## config.mk

```make
export PLATFORM = asap7
export DESIGN_NAME = spi_fpga_master_slave
export DESIGN_NICKNAME = d
export VERILOG_FILES = /design/src/rtl/spi_fpga_master_slave.sv
export SDC_FILE = /design/constraint.sdc
export NUM_CORES = 1
export LEC_CHECK = 0
export BUFFER_PORTS_ARGS = -buffer_cell BUFx2_ASAP7_75t_R
export CAP_MARGIN = 20
export CORE_MARGIN = 0.5
export CORE_UTILIZATION = 63
export CORNER = TC
export DETAILED_ROUTE_END_ITERATION = 10
export GPL_TIMING_DRIVEN = 0
export MAX_ROUTING_LAYER = M5
export PLACE_DENSITY = 0.92
export SKIP_CTS_REPAIR_TIMING = 1
export SLEW_MARGIN = 25
export SYNTH_ARGS = -nofsm -noshare
export SYNTH_HDL_FRONTEND = slang
export SYNTH_SLANG_ARGS = --single-unit
```

## constraint.sdc

```tcl
# times in ps, capacitances in fF
create_clock -name IN_CLOCK -period 555 [get_ports IN_CLOCK]
set_input_delay 27.75 -clock IN_CLOCK [delete_from_list [all_inputs] [get_ports IN_CLOCK]]
set_output_delay 27.75 -clock IN_CLOCK [all_outputs]
set_load 0.5 [all_outputs]
```

## src/rtl/spi_fpga_master_slave.sv

```systemverilog
// SPI master and SPI slave sharing one system clock; the slave oversamples its
// SPI inputs on IN_CLOCK rather than using SCLK as a clock.
module spi_fpga_master_slave #(
    parameter int unsigned BIT_PER_SECOND                    = 12500000,
    parameter int unsigned CLOCK_FREQUENCY                   = 50000000,
    parameter int unsigned PACK_LENGTH                       = 8,
    parameter int unsigned CPOL                              = 0,
    parameter int unsigned CPHA                              = 1,
    parameter int unsigned MASTER_PACK_BIT_SEQUENCE_TRANSMIT = 1,
    parameter int unsigned MASTER_PACK_BIT_SEQUENCE_RECEIVE  = 0,
    parameter int unsigned SLAVE_PACK_BIT_SEQUENCE_TRANSMIT  = 0,
    parameter int unsigned SLAVE_PACK_BIT_SEQUENCE_RECEIVE   = 1
) (
    input  logic                   IN_CLOCK,
    input  logic                   IN_RESET_N,
    input  logic                   IN_LAUNCH,
    input  logic [PACK_LENGTH-1:0] IN_MASTER_DATA,
    input  logic                   IN_MISO,
    output logic                   OUT_MOSI,
    output logic                   OUT_CS,
    output logic                   OUT_SCLK,
    output logic [PACK_LENGTH-1:0] OUT_MASTER_RECEIVE_DATA,
    output logic                   OUT_MASTER_ACTION_DONE,
    input  logic [PACK_LENGTH-1:0] IN_SLAVE_TRANSMIT_DATA,
    input  logic                   IN_SLAVE_MOSI,
    input  logic                   IN_SLAVE_CS,
    input  logic                   IN_SLAVE_SCLK,
    input  logic                   IN_SLAVE_RESET,
    output logic                   OUT_SLAVE_MISO,
    output logic [PACK_LENGTH-1:0] OUT_SLAVE_RECEIVE_DATA
);

    localparam int unsigned HALF  = CLOCK_FREQUENCY / (2 * BIT_PER_SECOND);
    localparam int unsigned CNT_W = (HALF > 1) ? $clog2(HALF) : 1;
    localparam int unsigned HP_W  = $clog2(2 * PACK_LENGTH);
    localparam int unsigned BC_W  = $clog2(PACK_LENGTH + 1) + 1;

    localparam logic IDLE_LVL = (CPOL != 0);
    localparam logic CPHA1    = (CPHA != 0);
    localparam logic M_TX_MSB = (MASTER_PACK_BIT_SEQUENCE_TRANSMIT != 0);
    localparam logic M_RX_MSB = (MASTER_PACK_BIT_SEQUENCE_RECEIVE != 0);
    localparam logic S_TX_MSB = (SLAVE_PACK_BIT_SEQUENCE_TRANSMIT != 0);
    localparam logic S_RX_MSB = (SLAVE_PACK_BIT_SEQUENCE_RECEIVE != 0);

    function automatic logic head(input logic [PACK_LENGTH-1:0] w, input logic msb_first);
        return msb_first ? w[PACK_LENGTH-1] : w[0];
    endfunction

    function automatic logic [PACK_LENGTH-1:0] advance(input logic [PACK_LENGTH-1:0] w,
                                                       input logic msb_first);
        return msb_first ? {w[PACK_LENGTH-2:0], 1'b0} : {1'b0, w[PACK_LENGTH-1:1]};
    endfunction

    // After PACK_LENGTH inserts the first bit sits in the MSB (first_to_msb) or bit 0.
    function automatic logic [PACK_LENGTH-1:0] insert(input logic [PACK_LENGTH-1:0] w,
                                                      input logic b,
                                                      input logic first_to_msb);
        return first_to_msb ? {w[PACK_LENGTH-2:0], b} : {b, w[PACK_LENGTH-1:1]};
    endfunction

    typedef enum logic [2:0] {
        M_IDLE,
        M_SETUP,
        M_SHIFT,
        M_HOLD,
        M_GAP
    } mstate_t;

    mstate_t                state, state_n;
    logic [CNT_W-1:0]       cnt;
    logic [HP_W-1:0]        hp;
    logic                   launch_q;
    logic [PACK_LENGTH-1:0] tx_sr, rx_sr, tx_adv;
    logic                   half_end, last_hp;
    logic                   start, lead, trail, first_lead, finish;

    assign half_end = (cnt == CNT_W'(HALF - 1));
    assign last_hp  = (hp == HP_W'(2 * PACK_LENGTH - 1));
    assign tx_adv   = advance(tx_sr, M_TX_MSB);

    always_ff @(posedge IN_CLOCK or negedge IN_RESET_N) begin
        if (!IN_RESET_N) state <= M_IDLE;
        else             state <= state_n;
    end

    // The leading edge is issued as SETUP expires; later edges at each interior
    // half-period boundary, so the last half-period already sits at idle level.
    always_comb begin
        state_n    = state;
        start      = 1'b0;
        lead       = 1'b0;
        trail      = 1'b0;
        first_lead = 1'b0;
        finish     = 1'b0;
        case (state)
            M_IDLE: begin
                if (IN_LAUNCH && !launch_q) begin
                    start   = 1'b1;
                    state_n = M_SETUP;
                end
            end
            M_SETUP: begin
                if (half_end) begin
                    lead       = 1'b1;
                    first_lead = 1'b1;
                    state_n    = M_SHIFT;
                end
            end
            M_SHIFT: begin
                if (half_end) begin
                    if (last_hp) begin
                        state_n = M_HOLD;
                    end else if (hp[0]) begin
                        lead = 1'b1;
                    end else begin
                        trail = 1'b1;
                    end
                end
            end
            M_HOLD: begin
                if (half_end) begin
                    finish  = 1'b1;
                    state_n = M_GAP;
                end
            end
            M_GAP: begin
                if (half_end) state_n = M_IDLE;
            end
            default: state_n = M_IDLE;
        endcase
    end

    // launch_q resets high so a launch held through reset release is not an edge.
    always_ff @(posedge IN_CLOCK or negedge IN_RESET_N) begin
        if (!IN_RESET_N) begin
            launch_q                <= 1'b1;
            cnt                     <= '0;
            hp                      <= '0;
            tx_sr                   <= '0;
            rx_sr                   <= '0;
            OUT_CS                  <= 1'b1;
            OUT_SCLK                <= IDLE_LVL;
            OUT_MOSI                <= 1'b0;
            OUT_MASTER_RECEIVE_DATA <= '0;
            OUT_MASTER_ACTION_DONE  <= 1'b0;
        end else begin
            launch_q               <= IN_LAUNCH;
            OUT_MASTER_ACTION_DONE <= 1'b0;

            if (state == M_IDLE || half_end) cnt <= '0;
            else                             cnt <= cnt + CNT_W'(1);

            if (state != M_SHIFT) hp <= '0;
            else if (half_end)    hp <= hp + HP_W'(1);

            if (start) begin
                tx_sr    <= IN_MASTER_DATA;
                OUT_MOSI <= head(IN_MASTER_DATA, M_TX_MSB);
                OUT_CS   <= 1'b0;
            end

            if (lead) begin
                OUT_SCLK <= ~IDLE_LVL;
                if (!CPHA1) begin
                    rx_sr <= insert(rx_sr, IN_MISO, M_RX_MSB);
                end else if (!first_lead) begin
                    tx_sr    <= tx_adv;
                    OUT_MOSI <= head(tx_adv, M_TX_MSB);
                end
            end

            if (trail) begin
                OUT_SCLK <= IDLE_LVL;
                if (CPHA1) begin
                    rx_sr <= insert(rx_sr, IN_MISO, M_RX_MSB);
                end else begin
                    tx_sr    <= tx_adv;
                    OUT_MOSI <= head(tx_adv, M_TX_MSB);
                end
            end

            if (finish) begin
                OUT_CS                  <= 1'b1;
                OUT_MOSI                <= 1'b0;
                OUT_MASTER_ACTION_DONE  <= 1'b1;
                OUT_MASTER_RECEIVE_DATA <= rx_sr;
            end
        end
    end

    logic                   s_sclk_q, s_cs_q;
    logic                   s_cs_fall, s_cs_rise, s_lead, s_trail;
    logic                   s_sample, s_shift;
    logic [PACK_LENGTH-1:0] s_tx, s_rx, s_tx_adv;
    logic [BC_W-1:0]        s_cnt;

    assign s_cs_fall = s_cs_q && !IN_SLAVE_CS;
    assign s_cs_rise = !s_cs_q && IN_SLAVE_CS;
    assign s_lead    = (s_sclk_q == IDLE_LVL) && (IN_SLAVE_SCLK != IDLE_LVL);
    assign s_trail   = (s_sclk_q != IDLE_LVL) && (IN_SLAVE_SCLK == IDLE_LVL);
    assign s_sample  = CPHA1 ? s_trail : s_lead;
    // With CPHA=1 no bit has been sampled yet at the first leading edge, so bit 0 stays.
    assign s_shift   = CPHA1 ? (s_lead && (s_cnt != '0)) : s_trail;
    assign s_tx_adv  = advance(s_tx, S_TX_MSB);

    always_ff @(posedge IN_CLOCK or negedge IN_RESET_N) begin
        if (!IN_RESET_N) begin
            s_sclk_q               <= IDLE_LVL;
            s_cs_q                 <= 1'b1;
            s_tx                   <= '0;
            s_rx                   <= '0;
            s_cnt                  <= '0;
            OUT_SLAVE_MISO         <= 1'b0;
            OUT_SLAVE_RECEIVE_DATA <= '0;
        end else begin
            s_sclk_q <= IN_SLAVE_SCLK;
            s_cs_q   <= IN_SLAVE_CS;
            if (IN_SLAVE_RESET) begin
                s_tx                   <= '0;
                s_rx                   <= '0;
                s_cnt                  <= '0;
                OUT_SLAVE_MISO         <= 1'b0;
                OUT_SLAVE_RECEIVE_DATA <= '0;
            end else if (s_cs_fall) begin
                s_tx           <= IN_SLAVE_TRANSMIT_DATA;
                s_cnt          <= '0;
                OUT_SLAVE_MISO <= head(IN_SLAVE_TRANSMIT_DATA, S_TX_MSB);
            end else if (s_cs_rise) begin
                if (s_cnt == BC_W'(PACK_LENGTH)) OUT_SLAVE_RECEIVE_DATA <= s_rx;
                s_cnt          <= '0;
                OUT_SLAVE_MISO <= 1'b0;
            end else if (IN_SLAVE_CS) begin
                OUT_SLAVE_MISO <= 1'b0;
            end else begin
                if (s_sample) begin
                    s_rx <= insert(s_rx, IN_SLAVE_MOSI, S_RX_MSB);
                    if (s_cnt != '1) s_cnt <= s_cnt + BC_W'(1);
                end
                if (s_shift) begin
                    s_tx           <= s_tx_adv;
                    OUT_SLAVE_MISO <= head(s_tx_adv, S_TX_MSB);
                end
            end
        end
    end

endmodule

```

Word-level counts from Yosys, hierarchy flattened
Cells that the tools add are included.
{ "word_totals": {"register_bits": 69} }
{ "op_classes": {"n_eq_ne": 20, "n_bitwise": 2, "n_mux": 60, "reduce_logical": 27, "addsub": 3} }
{ "ops": {"columns": ["op", "count"], "rows": [
  ["$mux 8", 17],
  ["$mux 5", 6],
  ["$mux 1", 27],
  ["$mux 3", 6],
  ["$ne 2x2->1 const B", 8],
  ["$pmux 3 s5", 1],
  ["$reduce_bool 2->1", 6],
  ["$reduce_bool 5->1", 2],
  ["$reduce_and 3->1", 3],
  ["$mux 4", 2],
  ["$reduce_bool 4->1", 2],
  ["$eq 3x2->1 const B", 2],
  ["$logic_and 1x1->1", 6],
  ["$reduce_and 6->1", 1],
  ["$add 5x1->5 const B", 1],
  ["$eq 5x4->1 const B", 1],
  ["$ne 5x5->1 const B", 1],
  ["$add 4x1->4 const B", 1],
  ["$eq 4x4->1 const B", 1],
  ["$ne 4x1->1 const B", 1],
  ["$reduce_and 4->1", 1],
  ["$eq 3x1->1 const B", 1],
  ["$eq 3x3->1 const B", 1],
  ["$logic_not 1->1", 3],
  ["other kinds (10)", 11]
]} }

Longest topological paths before layout
Gate-level depths: netlist (run 1).
{ "depth": {"ltp_word": 8, "depth_mapped": 7, "depth_no_buf": 4} }

Least setup slack after synthesis (run 1)
OpenSTA, ideal clock, no wires.
{ "synth_path": {"path_type": "flip-flop to flip-flop", "startpoint": "reg s_cs_q", "endpoint": "reg s_rx[6]", "arrival_ps": 229.5, "stages_incl_launch_ff": 7, "period_less_slack_ps": 249.1, "slack_ps": 305.9, "required_ps": 535.4, "setup_ps": 19.6, "n_path_buf": 2, "cell_sequence": "DFFASRHQNx1 > INVx1 > OR4x1 > BUFx2 > BUFx3 > NAND2x1 > OA211x2"} }
{ "synth_via": {"elab_chain_len": 4, "word_cells_on_any_way": 6, "cone_classes": "eq/ne: 2; reduce/logical: 4"} }
{ "synth_rtl": {"columns": ["item", "line_no", "text"], "rows": [
  ["start, declared", "191", "logic s_sclk_q, s_cs_q;"],
  ["start signal, assigned", "209", "s_cs_q <= 1'b1;"],
  ["start signal, assigned", "217", "s_cs_q <= IN_SLAVE_CS;"],
  ["$logic_not 1->1", "198", "assign s_cs_rise = !s_cs_q && IN_SLAVE_CS;"],
  ["$logic_and 1x1->1", "198", null],
  ["$ne 2x2->1 (no source line)", null, null],
  ["$reduce_and 4->1 (no source line) (*)", null, null],
  ["end signal, assigned", "236", "s_rx <= insert(s_rx, IN_SLAVE_MOSI, S_RX_MSB);"],
  ["end, declared", "194", "logic [PACK_LENGTH-1:0] s_tx, s_rx, s_tx_adv;"]
]} }
Every way passes the cells marked *; elsewhere a longest branch is shown, timed or not.
A chain may end at the register's enable or synchronous reset.

Final worst setup path (run 1)
Same ends and word-level chain as after synthesis.

==> results of run 1 <==
-- registers in the layout (all words and copies together) (netlist names) --
| name | count |
|---|---|
| s_cnt | 5 |
| OUT_CS | 1 |
| OUT_SLAVE_MISO | 1 |
| rx_sr | 8 |
| OUT_MOSI | 1 |
| s_cs_q | 1 |
| OUT_MASTER_RECEIVE_DATA | 8 |
| OUT_SLAVE_RECEIVE_DATA | 8 |
| cnt | 1 |
| hp | 4 |
| s_tx | 7 |
| OUT_SCLK | 1 |
| OUT_MASTER_ACTION_DONE | 1 |
| s_sclk_q | 1 |
| s_rx | 8 |
| state | 3 |
| tx_sr | 7 |
| launch_q | 1 |
-- final timing paths --
path / startpoint / endpoint / slack [ps] / cells past startpoint
worst max register to register: s_cs_q / s_rx[6] / 280 / 6
worst min register to register: tx_sr[1] / tx_sr[2] / 48 / 1
max in group asynchronous: IN_RESET_N / launch_q / 455 / 2
worst min-delay path: IN_RESET_N / s_tx[3] / 1 / 2
min in group IN_CLOCK: IN_SLAVE_TRANSMIT_DATA[5] / s_tx[5] / 10 / 3
worst max-delay path: s_cs_q / s_rx[6] / 280 / 6
-- power by group through the flow --
stage | Combinational [W] | Clock, W | Sequential [W]
floorplan | 0.000134 | 0 | 0.000188
global route | 0.000178 | 0.0000951 | 0.000189
global placement | 0.000162 | 0 | 0.000190
CTS | 0.000167 | 0.0000910 | 0.000187
detailed placement | 0.000165 | 0 | 0.000191
finish | 0.000170 | 0.0000904 | 0.000187
-- layout make-up --
class                           count  area share, %
Buffer                             17           3.06
Tap cell                           64           3.13
Clock inverter                      3          0.391
Tie cell                           67           4.91
Clock buffer                       13           2.15
Sequential cell                    67           42.6
Timing Repair Buffer               69           8.46
Inverter                           48           3.52
Multi-Input combinational cell    184           31.8
-- layout by cell type, fill, tap and decap left out, types with 4 or more instances in the layout --
| cell type | n |
|---|---|
| BUFx2 | 87 |
| DFFASRHQNx1 | 67 |
| TIEHIx1 | 67 |
| INVx1 | 48 |
| NAND2x1 | 43 |
| OA211x2 | 32 |
| AOI21x1 | 14 |
| AND3x1 | 12 |
| AND2x2 | 12 |
| AO21x1 | 10 |
| OA21x2 | 9 |
| OR2x2 | 8 |
| NOR2x1 | 8 |
| OR3x1 | 8 |
| BUFx6f | 5 |
| AND4x1 | 4 |
| OR4x1 | 4 |
-- critical path, cell delays in order (launching register included) --
cell and delay (ps):
DFFASRHQNx1 86, INVx1 25, OR4x1 38, BUFx2 33, BUFx3 33, NAND2x1 13, OA211x2 29
-- synthesized netlist by cell type (all sizes together), types with 2 or more instances --
library cell / n
AND4: 4
AND3: 12
OA211: 32
NOR2: 8
OAI21: 3
OA21: 9
AOI21: 14
AND2: 12
NAND2: 43
OR4: 4
XNOR2: 2
BUF: 17
AO21: 12
DFFASRHQN: 67
AND5: 4
OR2: 8
OR5: 3
INV: 48
OR3: 8
AOI211: 2
-- cell families (layout without fill, tap and decap cells) --
logic type / Yosys count / count (layout)
flops: 67 / 67
other cells: 1 / 67
buf+inv: 65 / 150
xor+xnor: 3 / 3
compound gates: 73 / 73
simple gates: 108 / 108
-- metal layers --
metal / GRT usage [%] / vias up / part of all wire [%]
M7: - / - / 0
M6: - / 0 / 0
M5: 4.75 / 0 / 4.0
M4: 2.41 / 37 / 9.1
M3: 21.4 / 212 / 51
M2: 23.4 / 1811 / 35
M1: - / 1280 / -
-- stage by stage --
stage | setup WS, ps | hold WS [ps]
final | 280 | 1.36
after global routing | 274 | 1.37
after CTS | 281 | -38.3
after detailed placement | 287 | 37.3
after global placement | 290 | 37.5
after floorplan | 306 | 1.08
==> flow_summary.yaml, run 1 <==
drt:
  drtIter0Drc: 110
  wl_m4_um: 73
  wl_m2_um: 283
  vias: 3340
  first_pass_iters: 3
  m3WireLength_um: 414
  drt-wirelength-per-cell_um: 1.51
  via_per_inst: 6.28
  postRouteAntennaNets: 0
  finalWirelength_um: 804
  drc: 0
logic_synthesis:
  synth_area_leaders: "DFFASRHQNx1 53%, NAND2x1 7.8%, OA211x2 7.7%, INVx1 4.3%, AOI21x1 3.4%"
  synthArstFlopShare_pct: 100
  yosys.area.top_type: "DFFASRHQNx1"
  synth_adder_area_share_pct: 0
  synth_top_flop_cell: "DFFASRHQNx1"
  synth_xor_area_share_pct: 0.996
  synth_comb_area_leader: "simple AND/OR/NAND/NOR gates"
  syn_area_per_cell_um2: 0.152
  synth_top_cell_area_share_pct: 52.6
  synthSimpleGateAreaFrac_pct: 21.2
  netlist_instances: 317
  yosys_warnings: 1
  yosysSeqAreaShare_pct: 52.6
  synth_compound_area_share_pct: 17.0
  synth_area_um2: 48.3
  synth.distinct_cells: 30
  synth-seq-cells: 67
min_path:
  hp-class: "input pin to asynchronous set/reset pin"
grt:
  grt_max_degree: 68
  grt_first_pass_wirelength_mm: 1.32
  grt_usage_pct: 13.7
  grt-ovfl-total: 0
  grt_pass1_vias: 3080
die:
  io_pins: 45
  initial_core_util_pct: 64.3
  num_rows: 32
  die-area_um2: 95.2
  die_h_um: 9.76
  core_area_um2: 75.1
  dieWidth_um: 9.76
sta:
  maxSlewViolCount: 0
  fin_crit_sh_pct: 49.6
  rsz0062_at_grt: "false"
  min_period_ps: 275
  slew_headroom_pct: 31.8
  tightestPinTransition_ps: 218
  fin_tns_setup_ps: 0
  clock_skew_ps: 6.78
  setup_violations: 0
  fmax_mhz: 3630
  hold_viol_final: 0
clock_tree:
  clk_latency_ps: 63
  clock_sinks: 67
  cts_tree: "built"
  cts_htree_levels: 3
  cts.reportedPaths.clkPinSlew_ps: 34
  clock_path_buffers: 2
  cts-root-buf: "BUFx2"
  numCtsBuffers: 9
layout:
  stdcell_count: 532
  fin_area_um2: 59.6
  antenna_cells: 0
  fillers: 374
  regArea_um2: 25.4
  final_nets: 487
  multi_input_area_um2: 19.0
  final_core_util_pct: 79.4
  final_layout_size_suffix_gt1_share_pct: 36.3
  area_growth_pct: 23.4
worst_setup_path:
  critPathArrivalTime_ps: 321
  worstSetupStartpointType: "flip-flop"
  cp_max_fo: 10
  required_ps: 601
  end_kind: "flip-flop"
  critPathKind: "flip-flop to flip-flop"
job:
  drv_cap: 0
pwr:
  p_int_w: 0.000292
  pwr-share-clk_pct: 20.2
  pwr-share-comb_pct: 38.0
  finalPower_w: 0.000447
  ir_drop_uv: 2110
  leakage_nw: 41.1
  p_sw_share_pct: 34.7
  switchingPower_w: 0.000155
  sequentialPowerShare_pct: 41.8
  power.density_mw_per_mm2: 7500
placement:
  place_hpwl_um: 552
  placedCellCount: 491
  globalplace.congestion: 0.548
  placed_area_um2: 56.3
  portBuffers: 44
run_status:
  status: "finished clean"
Power figures use the tool's default switching activity.
==> run 2, diff against run 1 <==
CORE_UTILIZATION = 58   (was 63)
PLACE_DENSITY = 0.86   (was 0.92)
clock period = 260 ps   (was 555 ps; I/O delays follow)
==> flow_summary.yaml, run 2 (synthesized netlist as in run 1, its figures left out) <==
worst_setup_path:
  critPathArrivalTime_ps: 300
  critPathKind: "flip-flop to flip-flop"
  cp_max_fo: 10
  slowest_delay_ps: 73
  reg2reg_to: "s_rx[6]"
  cp_cell_sequence: "INVx1 -> OR4x1 -> BUFx2 -> BUFx4f -> NAND2x1 -> OA211x2"
  reg2reg_depth: 6
  end_kind: "flip-flop"
  worstSetupStartpointType: "flip-flop"
  r2r-start: "s_cs_q"
  cpLargestDelayFamily: "buffers and inverters"
  r2r_setup_slack_ps: 4
  cp_num_buf_inv: 3
  required_ps: 304
  cpMaxStageDelayCell: "DFFASRHQNx1"
sta:
  maxSlewViolCount: 0
  fmax_mhz: 3910
  fin_tns_setup_ps: 0
  rsz0062_at_grt: "false"
  fin_crit_sh_pct: 98.3
  tightestPinTransition_ps: 196
  slew_headroom_pct: 38.7
  holdWs_ps: 1.93
  clock_skew_ps: 5.79
  setup_violations: 0
  hold_viol_final: 0
  min_period_ps: 256
  setup_ws_ps: 4.45
drt:
  vias: 3456
  drc: 0
  postRouteAntennaNets: 0
  wl_m4_um: 74
  first_pass_iters: 4
  drtIter0Drc: 79
  wl_m2_um: 299
  via_per_inst: 6.22
  m3WireLength_um: 451
  finalWirelength_um: 853
  drt-wirelength-per-cell_um: 1.53
layout:
  final_cell_mix: "104 x BUFx2, 67 x DFFASRHQNx1, 67 x TIEHIx1, 48 x INVx1, 42 x NAND2x1"
  area_growth_pct: 27.6
  final_common_cell: "BUFx2"
  final_nets: 510
  antenna_cells: 0
  final_core_util_pct: 76.2
  final_layout_size_suffix_gt1_share_pct: 39.4
grt:
  grt-ovfl-total: 0
  grt_first_pass_wirelength_mm: 1.30
  grt_usage_pct: 13.1
  grt_pass1_vias: 3027
  grt_max_degree: 68
placement:
  place_hpwl_um: 577
  pre_cts_slack_ps: -10.4
  portBuffers: 44
  globalplace.congestion: 0.611
job:
  drv_cap: 0
die:
  core_area_um2: 80.8
  io_pins: 45
  dieWidth_um: 10.1
  num_rows: 33
  initial_core_util_pct: 59.8
  die-area_um2: 103
  die_h_um: 10.1
clock_tree:
  clock_sinks: 67
  clk_latency_ps: 62
  cts.reportedPaths.clkPinSlew_ps: 31
  cts_tree: "built"
  numCtsBuffers: 9
  cts_htree_levels: 3
  clock_path_buffers: 2
  cts-root-buf: "BUFx2"
pwr:
  leakage_nw: 43.7
  power.density_mw_per_mm2: 15800
  ir_drop_uv: 5340
  finalPower_w: 0.000977
min_path:
  hp-class: "input pin to asynchronous set/reset pin"
run_status:
  status: "finished clean"
run 2: cell count changes in the layout (fill, tap and decap cells not counted):
cell	previous run	this run
BUFx10	1	3
BUFx8	2	1
INVx3	2	0
NAND2x1	43	42
BUFx4f	0	1
NAND2x2	0	1
INVx4	1	0
BUFx2	87	104
BUFx3	3	9
run 2: where the power goes:
group	leakage, nW	internal, W	switching, W
Combinational	30.9	0.000194	0.000177
Sequential	10.8	0.000352	0.0000496
Clock	1.91	0.000103	0.000102
run 2: worst register-to-register path, delay by kind of cell (launching register included):
family                 cells  stage delay (ps)
flip-flops                 1               73
buffers and inverters      3               86
AND/OR/NAND/NOR            2               51
AO/OA/AOI/OAI              1               29
run 2: per-layer routing:
layer  vias to the layer above  track usage (%)  share of wire [%]
M1                        1325                -                  -
M2                        1866             23.2                 35
M3                         225             20.2                 53
M4                          40             2.23                8.7
M5                           0             3.84                3.3
M6                           0                -                  0
M7                           -                -                  0
run 2: layout make-up:
cell class,instances,area [um2]
buffer,17,1.87
clock buffer,15,1.59
fill,398,19.2
inverter,48,2.10
multi-input combinational,184,19.0
sequential,67,25.4
tap,66,1.92
tie,67,2.93
timing repair buffer,92,6.81
run 2: stage by stage:
step,instance area [um2],std cells
detailed placement,56.4,493
global placement,56.3,493
finish,61.6,556
CTS,57.9,508
floorplan,51.2,383
global route,61.6,556
run 2: worst max path at each step:
stage | slack, ps | start | endpoint | cells after the start
after floorplan | 11 | s_cs_q | s_rx[6] | 6
after global placement | -3 | s_cs_q | s_rx[6] | 6
after detailed placement | -10 | s_cs_q | s_rx[6] | 6
after CTS | -16 | s_cs_q | s_rx[6] | 6
after global routing | 0.6 | s_cs_q | s_rx[6] | 6
final | 4 | s_cs_q | s_rx[6] | 6
